**src/rtl/legv8_fetch_unit.sv**
```systemverilog
// LEGv8 fetch unit: owns the PC, fetches one 32-bit word per req/ack handshake, hands it to control.
// Latency: one IDLE cycle after reset, then at least 1 cycle req->valid; 2 cycles/instr with zero-wait memory.
// Backpressure: holds the instruction (instr_valid=1) until instr_advance; holds mem_req until mem_ack.
// Optional feature macro: FETCH_ALIGN_CHECK_EN (misaligned next-PC -> sticky FAULT instead of forcing [1:0]=0).
module legv8_fetch_unit #(
  parameter logic [63:0] PC_RESET = 64'h0000_0000_0000_0000
) (
  input  logic        clock,
  input  logic        reset,
  output logic [31:0] instruction,
  output logic        instr_valid,
  output logic [63:0] pc,
  input  logic        instr_advance,
  input  logic [1:0]  pc_sel,
  input  logic [63:0] branch_offset,
  input  logic [63:0] branch_reg,
  output logic [63:0] mem_addr,
  output logic        mem_req,
  input  logic [31:0] mem_rdata,
  input  logic        mem_ack,
  output logic        fault
);

  typedef enum logic [1:0] {
    S_IDLE  = 2'd0,
    S_REQ   = 2'd1,
    S_VALID = 2'd2,
    S_FAULT = 2'd3
  } state_t;

  state_t      r_state;
  logic [63:0] r_pc;
  logic [31:0] r_instr;
  logic        r_instr_valid;
  logic        r_mem_req;
  logic [63:0] w_next_pc_raw;
  logic [63:0] w_next_pc;

  // Next-PC candidate from the control unit's select fields (64-bit wrap-around arithmetic)
  always_comb begin
    w_next_pc_raw = r_pc + 64'd4;
    case (pc_sel)
      2'b00:   w_next_pc_raw = r_pc + 64'd4;
      2'b01:   w_next_pc_raw = r_pc + branch_offset;
      2'b10:   w_next_pc_raw = branch_reg;
      default: w_next_pc_raw = r_pc;
    endcase
  end

`ifdef FETCH_ALIGN_CHECK_EN
  logic r_fault;
  logic w_misaligned;

  // Misaligned targets are trapped rather than silently corrected
  always_comb begin
    w_next_pc    = w_next_pc_raw;
    w_misaligned = |w_next_pc_raw[1:0];
  end

  assign fault = r_fault;
`else
  // Without the check, low address bits are simply dropped so fetches stay word-aligned
  always_comb begin
    w_next_pc = {w_next_pc_raw[63:2], 2'b00};
  end

  assign fault = 1'b0;
`endif

  // Fetch FSM: all outputs are registered alongside the state
  always_ff @(posedge clock) begin
    if (reset) begin
      r_state       <= S_IDLE;
      r_pc          <= PC_RESET;
      r_instr       <= 32'h0;
      r_instr_valid <= 1'b0;
      r_mem_req     <= 1'b0;
`ifdef FETCH_ALIGN_CHECK_EN
      r_fault       <= 1'b0;
`endif
    end else begin
      case (r_state)
        S_IDLE: begin
          r_state   <= S_REQ;
          r_mem_req <= 1'b1;
        end
        S_REQ: begin
          // Previous word stays visible until the new one arrives
          if (mem_ack) begin
            r_instr       <= mem_rdata;
            r_instr_valid <= 1'b1;
            r_mem_req     <= 1'b0;
            r_state       <= S_VALID;
          end
        end
        S_VALID: begin
          if (instr_advance) begin
`ifdef FETCH_ALIGN_CHECK_EN
            if (w_misaligned) begin
              r_instr_valid <= 1'b0;
              r_fault       <= 1'b1;
              r_state       <= S_FAULT;
            end else begin
              r_pc          <= w_next_pc;
              r_instr_valid <= 1'b0;
              r_mem_req     <= 1'b1;
              r_state       <= S_REQ;
            end
`else
            r_pc          <= w_next_pc;
            r_instr_valid <= 1'b0;
            r_mem_req     <= 1'b1;
            r_state       <= S_REQ;
`endif
          end
        end
        S_FAULT: begin
          // Sticky until reset; nothing is fetched or presented
          r_instr_valid <= 1'b0;
          r_mem_req     <= 1'b0;
        end
        default: begin
          r_state       <= S_IDLE;
          r_instr_valid <= 1'b0;
          r_mem_req     <= 1'b0;
        end
      endcase
    end
  end

  assign instruction = r_instr;
  assign instr_valid = r_instr_valid;
  assign pc          = r_pc;
  assign mem_addr    = r_pc;
  assign mem_req     = r_mem_req;

endmodule

```
**config.mk**
```make
export PLATFORM = asap7
export DESIGN_NAME = legv8_fetch_unit
export DESIGN_NICKNAME = d
export VERILOG_FILES = /design/src/rtl/legv8_fetch_unit.sv
export SDC_FILE = /design/constraint.sdc
export NUM_CORES = 1
export LEC_CHECK = 0
export BUFFER_PORTS_ARGS = -buffer_cell BUFx2_ASAP7_75t_R
export CAP_MARGIN = 20
export CORE_ASPECT_RATIO = 0.6
export CORE_UTILIZATION = 60
export CORNER = WC
export CTS_CLUSTER_SIZE = 16
export DETAILED_ROUTE_END_ITERATION = 12
export PLACE_DENSITY_LB_ADDON = 0.05
export SYNTH_ARGS = -nofsm -noshare
export SYNTH_HDL_FRONTEND = slang
export SYNTH_SLANG_ARGS = --single-unit
export TNS_END_PERCENT = 5
```
**constraint.sdc**
```tcl
# times in ps, capacitances in fF
create_clock -name clock -period 1550 [get_ports clock]
set_input_delay 77.5 -clock clock [delete_from_list [all_inputs] [get_ports clock]]
set_output_delay 77.5 -clock clock [all_outputs]
set_load 5 [all_outputs]
```
==> results.cfg, run 1 <==
[outcome]
status = completed

[clock_tree]
cts_tree = built
ctsHoldBuffers = 0
root_buffer = BUFx8
cts_setup_buffers = 0
clk_pin_slew_ps = 33
cts_sinks = 98
cts_resized = 0
worstSkewPairLatency_ps = 87
cts_buffer_depth = 2
cts-htree-levels = 3
cts_made_buffers = 9

[detailed_routing]
wirelength_m2_mm = 2.39
initialDrtViolationCount = 639
wl_mm = 6.10
drc = 0
drtAntennaViolNets = 0
wl_per_cell_um = 2.93
wl_m3_mm = 2.38
m4_wirelength_mm = 1.09
drtPass1Iterations = 4
vias_per_cell = 9.08
num_vias = 18900

[yosys]
yosysWarnings = 1
syn_area_um2 = 221
syn_avg_cell_area_um2 = 0.113
synth-main-ff-cell = DFFHQNx1
ys_seq_area_share_pct = 12.9
syn_inst = 1949
synth_common_cells = 275 x BUFx2, 188 x AND2x2, 155 x OA211x2
ys_types = 57
yosys_register_bits = 98
synth_most_common_cell = BUFx2
synth.largest_area_cell = DFFHQNx1
async_reset_ff_share_pct = 0
yosys.area.top_type_share_pct = 12.9
yosys-top-cells-area = DFFHQNx1 13%, XNOR2x2 10%, BUFx2 9.1%

[worst_setup_path]
critPathKind = primary input to flip-flop
cp-end-kind = flip-flop
timing.critical_path.buf_inv = 3
arrival_ps = 1008
critPathMaxFanout = 72
worstPathRequired_ps = 1614
crit_family = compound AO/OA/AOI/OAI gates
worstPathCellList = BUFx3 -> INVx5 -> AND2x4 -> BUFx3 -> AO21x1 -> AND4x1 -> AND3x1 -> AO221x1 -> AO221x1 -> AO31x2 -> XOR2x1 -> AO32x1
max_stage_delay_ps = 131
cp_slowest_cell = AND2x4
cp-start-kind = primary input

[sta]
final.period_utilization_pct = 60.9
finalSetupTns_ps = 0
final_hold_viol_count = 0
max_slew_margin_pct = 22.5
tightest_slew_ps = 248
finClkSkew_ps = 6.20
max_freq_mhz = 1060
drv_slew = 0
period_needed_ps = 944
rsz0062_at_grt = false
finalSetupViolations = 0

[grt]
grt_pass1_vias = 16300
grt_usage_pct = 15.7
grt_pass1_wl_mm = 8.91
grt-ovfl-total = 0
grt_max_degree = 74

[final_layout]
fin_cells = 2080
seqCellArea_um2 = 28.6
drive_gt1_share_pct = 52.0
fin_area_um2 = 226
fillers = 2037
num-nets-final = 2134
utilization_pct = 62.7
antenna_cells = 0
multi_input_area_um2 = 160
area_growth_pct = 2.23

[die]
initial_core_util_pct = 61.3
die_w_um = 26.8
io_pins = 329
num_rows = 54
die_area_um2 = 452
die_h_um = 16.9
core_region_area_um2 = 361

[placed_design]
place_congestion = 0.644
place_area_um2 = 223
dp_hpwl_mm = 4.66
placed_cells = 2064
io_buffers = 319

[power_and_ir_drop]
powerDensity_nw_per_um2 = 851
ir_drop_uv = 674
p_leak_nw = 3250
finalPower_mw = 0.192

[flow_run]
drv_cap = 0

[worst_hold_path]
holdCritPathClass = primary input to flip-flop
report_power, final:
group / total [mW] / internal [mW] / switching (mW) / leakage (nW)
combinational: 0.0713 / 0.0307 / 0.0377 / 2930
sequential: 0.0664 / 0.0628 / 0.00335 / 256
clock: 0.0546 / 0.0284 / 0.0262 / 61.3
total: 0.192 / 0.122 / 0.0672 / 3250
worst register-to-register path: cells and delay by family, from the launching register on:
kind | cells | stage delay, ps
AO/OA/AOI/OAI | 7 | 433
flip-flops | 1 | 123
AND/OR/NAND/NOR | 1 | 59
XOR/XNOR | 1 | 41
buffers and inverters | 1 | 40
layer usage:
layer / global-route usage [%] / up-vias
M6: 0 / 2
M3: 25.1 / 1691
M4: 7.61 / 242
M2: 41.1 / 10100
M7: 0 / -
M1: - / 6834
M5: 3.88 / 4
sequential cells by signal, indices dropped and copies added, names as in the netlist:
signal and count:
mem_addr 62, instruction 32, r_state 2, instr_valid 1
mem_req 1
path summary, 6_finish.rpt:
path | from | endpoint | slack [ps] | cells past startpoint
setup / recovery | pc_sel[1] | mem_addr[61] | 606 | 12
hold / removal | mem_ack | r_state[1] | 28 | 3
setup reg to reg | mem_addr[21] | mem_addr[53] | 849 | 10
hold reg to reg | instr_valid | instr_valid | 104 | 2
through the flow:
step,worst slack [ps],hold slack (ps)
after floorplan,690,92.0
after global placement,565,102
after detailed placement,560,104
after CTS,660,23.0
after global routing,610,23.2
final,606,27.6
cell families after synthesis:
kind of cell / after synthesis / synth area share, %
compound gates: 598 / 34.2
xor+xnor: 157 / 11.5
flops: 98 / 12.9
simple gates: 626 / 25.6
fa+ha+maj: 17 / 1.04
buf+inv: 452 / 14.7
other cells: 1 / 0.0198
cells in the final DEF, fill, tap and decap left out, drive strengths merged, types with 6 or more instances in the layout:
cell	synthesis	final
BUF	329	344
AND2	189	189
OA211	155	155
XNOR2	152	152
AO21	125	125
INV	123	125
NOR2	110	110
DFFHQN	98	98
AND3	96	96
NAND2	63	63
AO221	60	60
OR2	49	49
OR3	44	44
AO32	43	43
AO22	43	43
OA21	35	35
OR4	30	30
AND4	27	27
AOI22	24	24
OA31	24	24
OAI22	22	22
AOI21	19	19
MAJ	16	16
AO31	16	16
AND5	11	11
OAI21	8	8
AOI221	7	7
AOI211	7	7
NAND3	6	6
final cells by class:
cell class	count	share of cell area, %
Clock buffer	12	1.14
Multi-Input combinational cell	1398	70.8
Clock inverter	4	0.387
Sequential cell	98	12.6
Tie cell	5	0.0968
Tap cell	108	1.39
Inverter	123	2.75
Timing Repair Buffer	332	10.8
No activity file was read; power rests on OpenSTA's default activity.
==> run 2, diff against run 1 <==
CORE_UTILIZATION = 53   (was 60)
clock period = 835 ps   (was 1550 ps; I/O delays follow)
==> run 2 against run 1 <==
Setup slack got worse by 480 ps. Global-route usage fell by 1.3 points. Routed wire length rose by 3.9%. Non-clock buffer count rose by 42. Clock-buffer cell count fell by 3. Sequential share of layout area fell by 0.24 points. Sequential power rose by 85%. Via count rose by 1.5%. Combinational power rose by 87%. Register-to-register slack got worse by 720 ps. Total power rose by 79%. Flip-flop and latch count did not move. Largest power group unchanged.
==> results.cfg, run 2 (synthesis gave the netlist of run 1 again) <==
[outcome]
status = completed

[sta]
finalSetupTns_ps = 0
finalSetupViolations = 0
max_slew_margin_pct = 26.8
final.period_utilization_pct = 84.5
period_needed_ps = 705
tightest_slew_ps = 234
final_hold_viol_count = 0
whs_ps = 3.73
setup_ws_ps = 130
finClkSkew_ps = 7.98
max_freq_mhz = 1420
drv_slew = 0
rsz0062_at_grt = false

[worst_setup_path]
cp-start-kind = flip-flop
max_stage_delay_ps = 140
worstPathRequired_ps = 900
crit_family = simple AND/OR/NAND/NOR gates
cp-end-kind = flip-flop
arrival_ps = 771
timing.critical_path.buf_inv = 1
cp_slowest_cell = DFFHQNx1
critPathKind = flip-flop to flip-flop
critPathMaxFanout = 8
worstPathCellList = INVx2 -> OA211x2 -> OR4x1 -> OA211x2 -> OR4x1 -> OR4x1 -> NAND2x2 -> XNOR2x1 -> AO221x1 -> OA211x2

[placed_design]
place_ws_ps = 94.0
io_buffers = 319
place_congestion = 0.615
dp_hpwl_mm = 4.84
placed_cells = 2110

[power_and_ir_drop]
p_switching_mw = 0.130
pwr-share-comb_pct = 38.7
p_clk_share_pct = 25.6
powerDensity_nw_per_um2 = 1490
ir_drop_uv = 927
seqPwrFrac_pct = 35.8
p_leak_nw = 3280
swShare_pct = 37.8
intPower_mw = 0.211

[detailed_routing]
drc = 0
drtAntennaViolNets = 0
drtPass1Iterations = 6
wl_per_cell_um = 2.94
wl_mm = 6.34
initialDrtViolationCount = 617
vias_per_cell = 8.88
num_vias = 19200

[die]
die_w_um = 28.4
core_region_area_um2 = 412
num_rows = 58
die_area_um2 = 505
die_h_um = 17.8
initial_core_util_pct = 53.7
io_pins = 329

[final_layout]
area_growth_pct = 4.17
fillers = 2374
largest_reg_flops = 62
layout_common_cells = 363 x BUFx2, 188 x AND2x2, 155 x OA211x2, 138 x XNOR2x2, 124 x AO21x1
num-nets-final = 2176
drive_gt1_share_pct = 53.0
antenna_cells = 0
final_common_cell = BUFx2
fin_cells = 2160

[clock_tree]
cts_buffer_depth = 2
cts-htree-levels = 3
cts_made_buffers = 9
ctsHoldBuffers = 34
worstSkewPairLatency_ps = 88
cts_tree = built
cts_resized = 0
clk_pin_slew_ps = 36
root_buffer = BUFx8
cts_sinks = 98
cts_setup_buffers = 0

[flow_run]
drv_cap = 0

[grt]
grt_pass1_vias = 16400
grt_usage_pct = 14.4
grt-ovfl-total = 0
grt_pass1_wl_mm = 9.18
grt_max_degree = 79

[worst_hold_path]
holdCritPathClass = primary input to flip-flop
==> run 2: cell count changes in the layout (fill, tap and decap cells not counted) <==
| cell | delta |
|---|---|
| BUFx2 | +38 |
| BUFx3 | -1 |
| BUFx6f | +3 |
| CKINVDCx6p67 | +1 |
| INVx6 | -1 |
| CKINVDCx8 | -1 |
| INVx5 | +2 |
| BUFx24 | -2 |
| BUFx4f | -1 |
| CKINVDCx10 | +2 |
| BUFx5 | +2 |
==> run 2: final timing paths <==
kind / slack (ps) / cells after the start / start / endpoint
worst min register to register: 106 / 2 / instr_valid / instr_valid
worst max-delay path: 130 / 10 / mem_addr[32] / mem_addr[41]
worst min-delay path: 4 / 2 / mem_rdata[24] / instruction[24]
worst max register to register: 130 / 10 / mem_addr[32] / mem_addr[41]
==> run 2: final cells by class <==
type	count	area [um2]	area share (%)
Clock buffer	9	1.57	0.684
Clock inverter	7	1.69	0.734
Inverter	123	6.21	2.70
Multi-Input combinational cell	1398	160	69.5
Sequential cell	98	28.6	12.4
Tap cell	146	4.26	1.85
Tie cell	5	0.219	0.0950
Timing Repair Buffer	374	27.7	12.0
==> run 2: metrics by stage <==
stage	cell area [um2]	utilization [%]	total power, mW
detailed placement	225	54.5	0.257
CTS	230	55.9	0.344
finish	230	55.9	0.344
floorplan	221	-	0.240
global route	230	55.9	0.354
global placement	225	54.5	0.256
==> run 2: layer usage <==
| metal | up-vias | wire length [um] | track usage [%] |
|---|---|---|---|
| M1 | 6920 | - | - |
| M2 | 10500 | 2730 | 39.6 |
| M3 | 1525 | 2490 | 23.0 |
| M4 | 259 | 895 | 5.45 |
| M5 | 10 | 219 | 3.03 |
| M6 | 0 | 9 | 0 |
| M7 | - | 0 | 0 |
==> run 2: power by group through the flow <==
stage / clock (mW) / sequential, mW / combinational [mW]
finish: 0.0878 / 0.123 / 0.133
global route: 0.0928 / 0.123 / 0.138
CTS: 0.0891 / 0.123 / 0.132
detailed placement: 0 / 0.127 / 0.129
global placement: 0 / 0.127 / 0.129
floorplan: 0 / 0.124 / 0.116
==> run 3, diff against run 2 <==
CORE_UTILIZATION = 58   (was 53)
clock period = 728 ps   (was 835 ps; I/O delays follow)
==> run 3 against run 2 <==
Flip-flop and latch count stayed put. Combinational power is 16% higher. Total power is 21% higher. First-iteration DRC count is 9.4% higher. Largest power group unchanged.
==> results.cfg, run 3 (synthesis gave the netlist of run 1 again) <==
[outcome]
status = completed

[worst_setup_path]
critPathKind = flip-flop to flip-flop
rr_startpoint = mem_addr[27]
cp-end-kind = flip-flop
timing.rr.end = mem_addr[41]
rr_worst_depth = 10
critPathMaxFanout = 8
cp-start-kind = flip-flop
reg2reg_slack_ps = 42
arrival_ps = 752
worstPathRequired_ps = 794

[die]
initial_core_util_pct = 59.2
die_w_um = 27.2
die_area_um2 = 466
num_rows = 55
io_pins = 329
die_h_um = 17.1
core_region_area_um2 = 374

[detailed_routing]
initialDrtViolationCount = 675
wl_per_cell_um = 2.91
wl_mm = 6.33
drc = 0
vias_per_cell = 8.92
drtPass1Iterations = 6
num_vias = 19400
drtAntennaViolNets = 0

[placed_design]
placed_cells = 2125
place_congestion = 0.666
io_buffers = 319
dp_hpwl_mm = 4.89

[grt]
grt_pass1_vias = 16500
grt_pass1_wl_mm = 9.23
use_m3_pct = 25.0
grt_usage_pct = 15.6
grt.busiest_layer = M2
grt_util_m4_pct = 7.06
grt-ovfl-total = 0
grt_max_degree = 66
m2_usage_pct = 41.7

[power_and_ir_drop]
ir_drop_uv = 1360
finalPower_mw = 0.417
powerDensity_nw_per_um2 = 1790
p_leak_nw = 3350

[flow_run]
drv_cap = 0

[sta]
rsz0062_at_grt = false
finClkSkew_ps = 6.45
max_slew_margin_pct = 22.3
period_needed_ps = 686
final_hold_viol_count = 0
finalSetupViolations = 0
drv_slew = 0
final.period_utilization_pct = 94.2
max_freq_mhz = 1460
finalSetupTns_ps = 0
tightest_slew_ps = 249

[clock_tree]
clk_pin_slew_ps = 32
cts_buffer_depth = 2
worstSkewPairLatency_ps = 86
root_buffer = BUFx8
cts_tree = built
cts_made_buffers = 9
cts_resized = 0
cts_sinks = 98
cts-htree-levels = 3

[final_layout]
fin_cells = 2179
area_growth_pct = 5.28
layout_common_cells = 385 x BUFx2, 188 x AND2x2, 155 x OA211x2, 138 x XNOR2x2, 124 x AO21x1
seqCellArea_um2 = 28.6
drive_gt1_share_pct = 53.7
final_common_cell = BUFx2
largest_reg_flops = 62
multi_input_area_um2 = 160
num-nets-final = 2204
utilization_pct = 62.3
fillers = 2093
antenna_cells = 0

[worst_hold_path]
min-delay-start = reset
whs_path_depth = 2
min_to = instr_valid
holdCritPathClass = primary input to flip-flop
==> run 3: where the power goes <==
group	switching, mW	internal (mW)
clock	0.0539	0.0679
combinational	0.0825	0.0689
sequential	0.00685	0.134
total	0.143	0.270
==> run 3: critical path, stage by stage (launching register included) <==
cell      delay, ps
DFFHQNx1        123
INVx2            47
OA211x2          72
OR4x1            69
AND5x1           50
OR4x1            66
OR4x1            71
NAND2x2          41
XNOR2x1          45
AO221x1          41
OA211x2          40
==> run 3: through the flow <==
stage	hold slack, ps	worst slack [ps]	area [um2]
2_1_floorplan	50.9	1.09	222
3_3_place_gp	81.9	50.2	226
3_5_place_dp	83.2	45.7	226
4_1_cts	7.47	50.1	233
5_1_grt	5.71	26.0	233
6_report	10.4	42.1	233
==> run 3: how the worst max path moves through the flow <==
stage | startpoint | endpoint | slack (ps) | cells after the start
floorplan | pc_sel[1] | mem_addr[44] | 1 | 18
finish | mem_addr[27] | mem_addr[41] | 42 | 10
global placement | pc_sel[0] | mem_addr[51] | 50 | 12
CTS | mem_addr[27] | mem_addr[41] | 50 | 10
global route | mem_addr[2] | mem_addr[38] | 26 | 12
detailed placement | pc_sel[0] | mem_addr[51] | 46 | 12
==> run 3: area by class of cell <==
type,instances,share of cell area [%]
well taps,138,1.73
clock buffers,12,1.24
flip-flops and latches,98,12.3
tie cells,5,0.0940
repair buffers,402,12.9
clock inverters,3,0.332
multi-input cells,1398,68.8
inverters,123,2.67
==> run 3: routing by layer <==
| metal | routed length, um | vias up |
|---|---|---|
| M2 | 2550 | 10400 |
| M5 | 219 | 4 |
| M1 | - | 6976 |
| M7 | 1 | - |
| M3 | 2500 | 1801 |
| M4 | 1060 | 250 |
| M6 | 3 | 2 |
==> run 3: repair_timing <==
action / 4_1_cts / 5_1_grt
endpoints found under the hold margin: 38 / 0
hold buffers: 39 / 0
setup buffers: 0 / 0
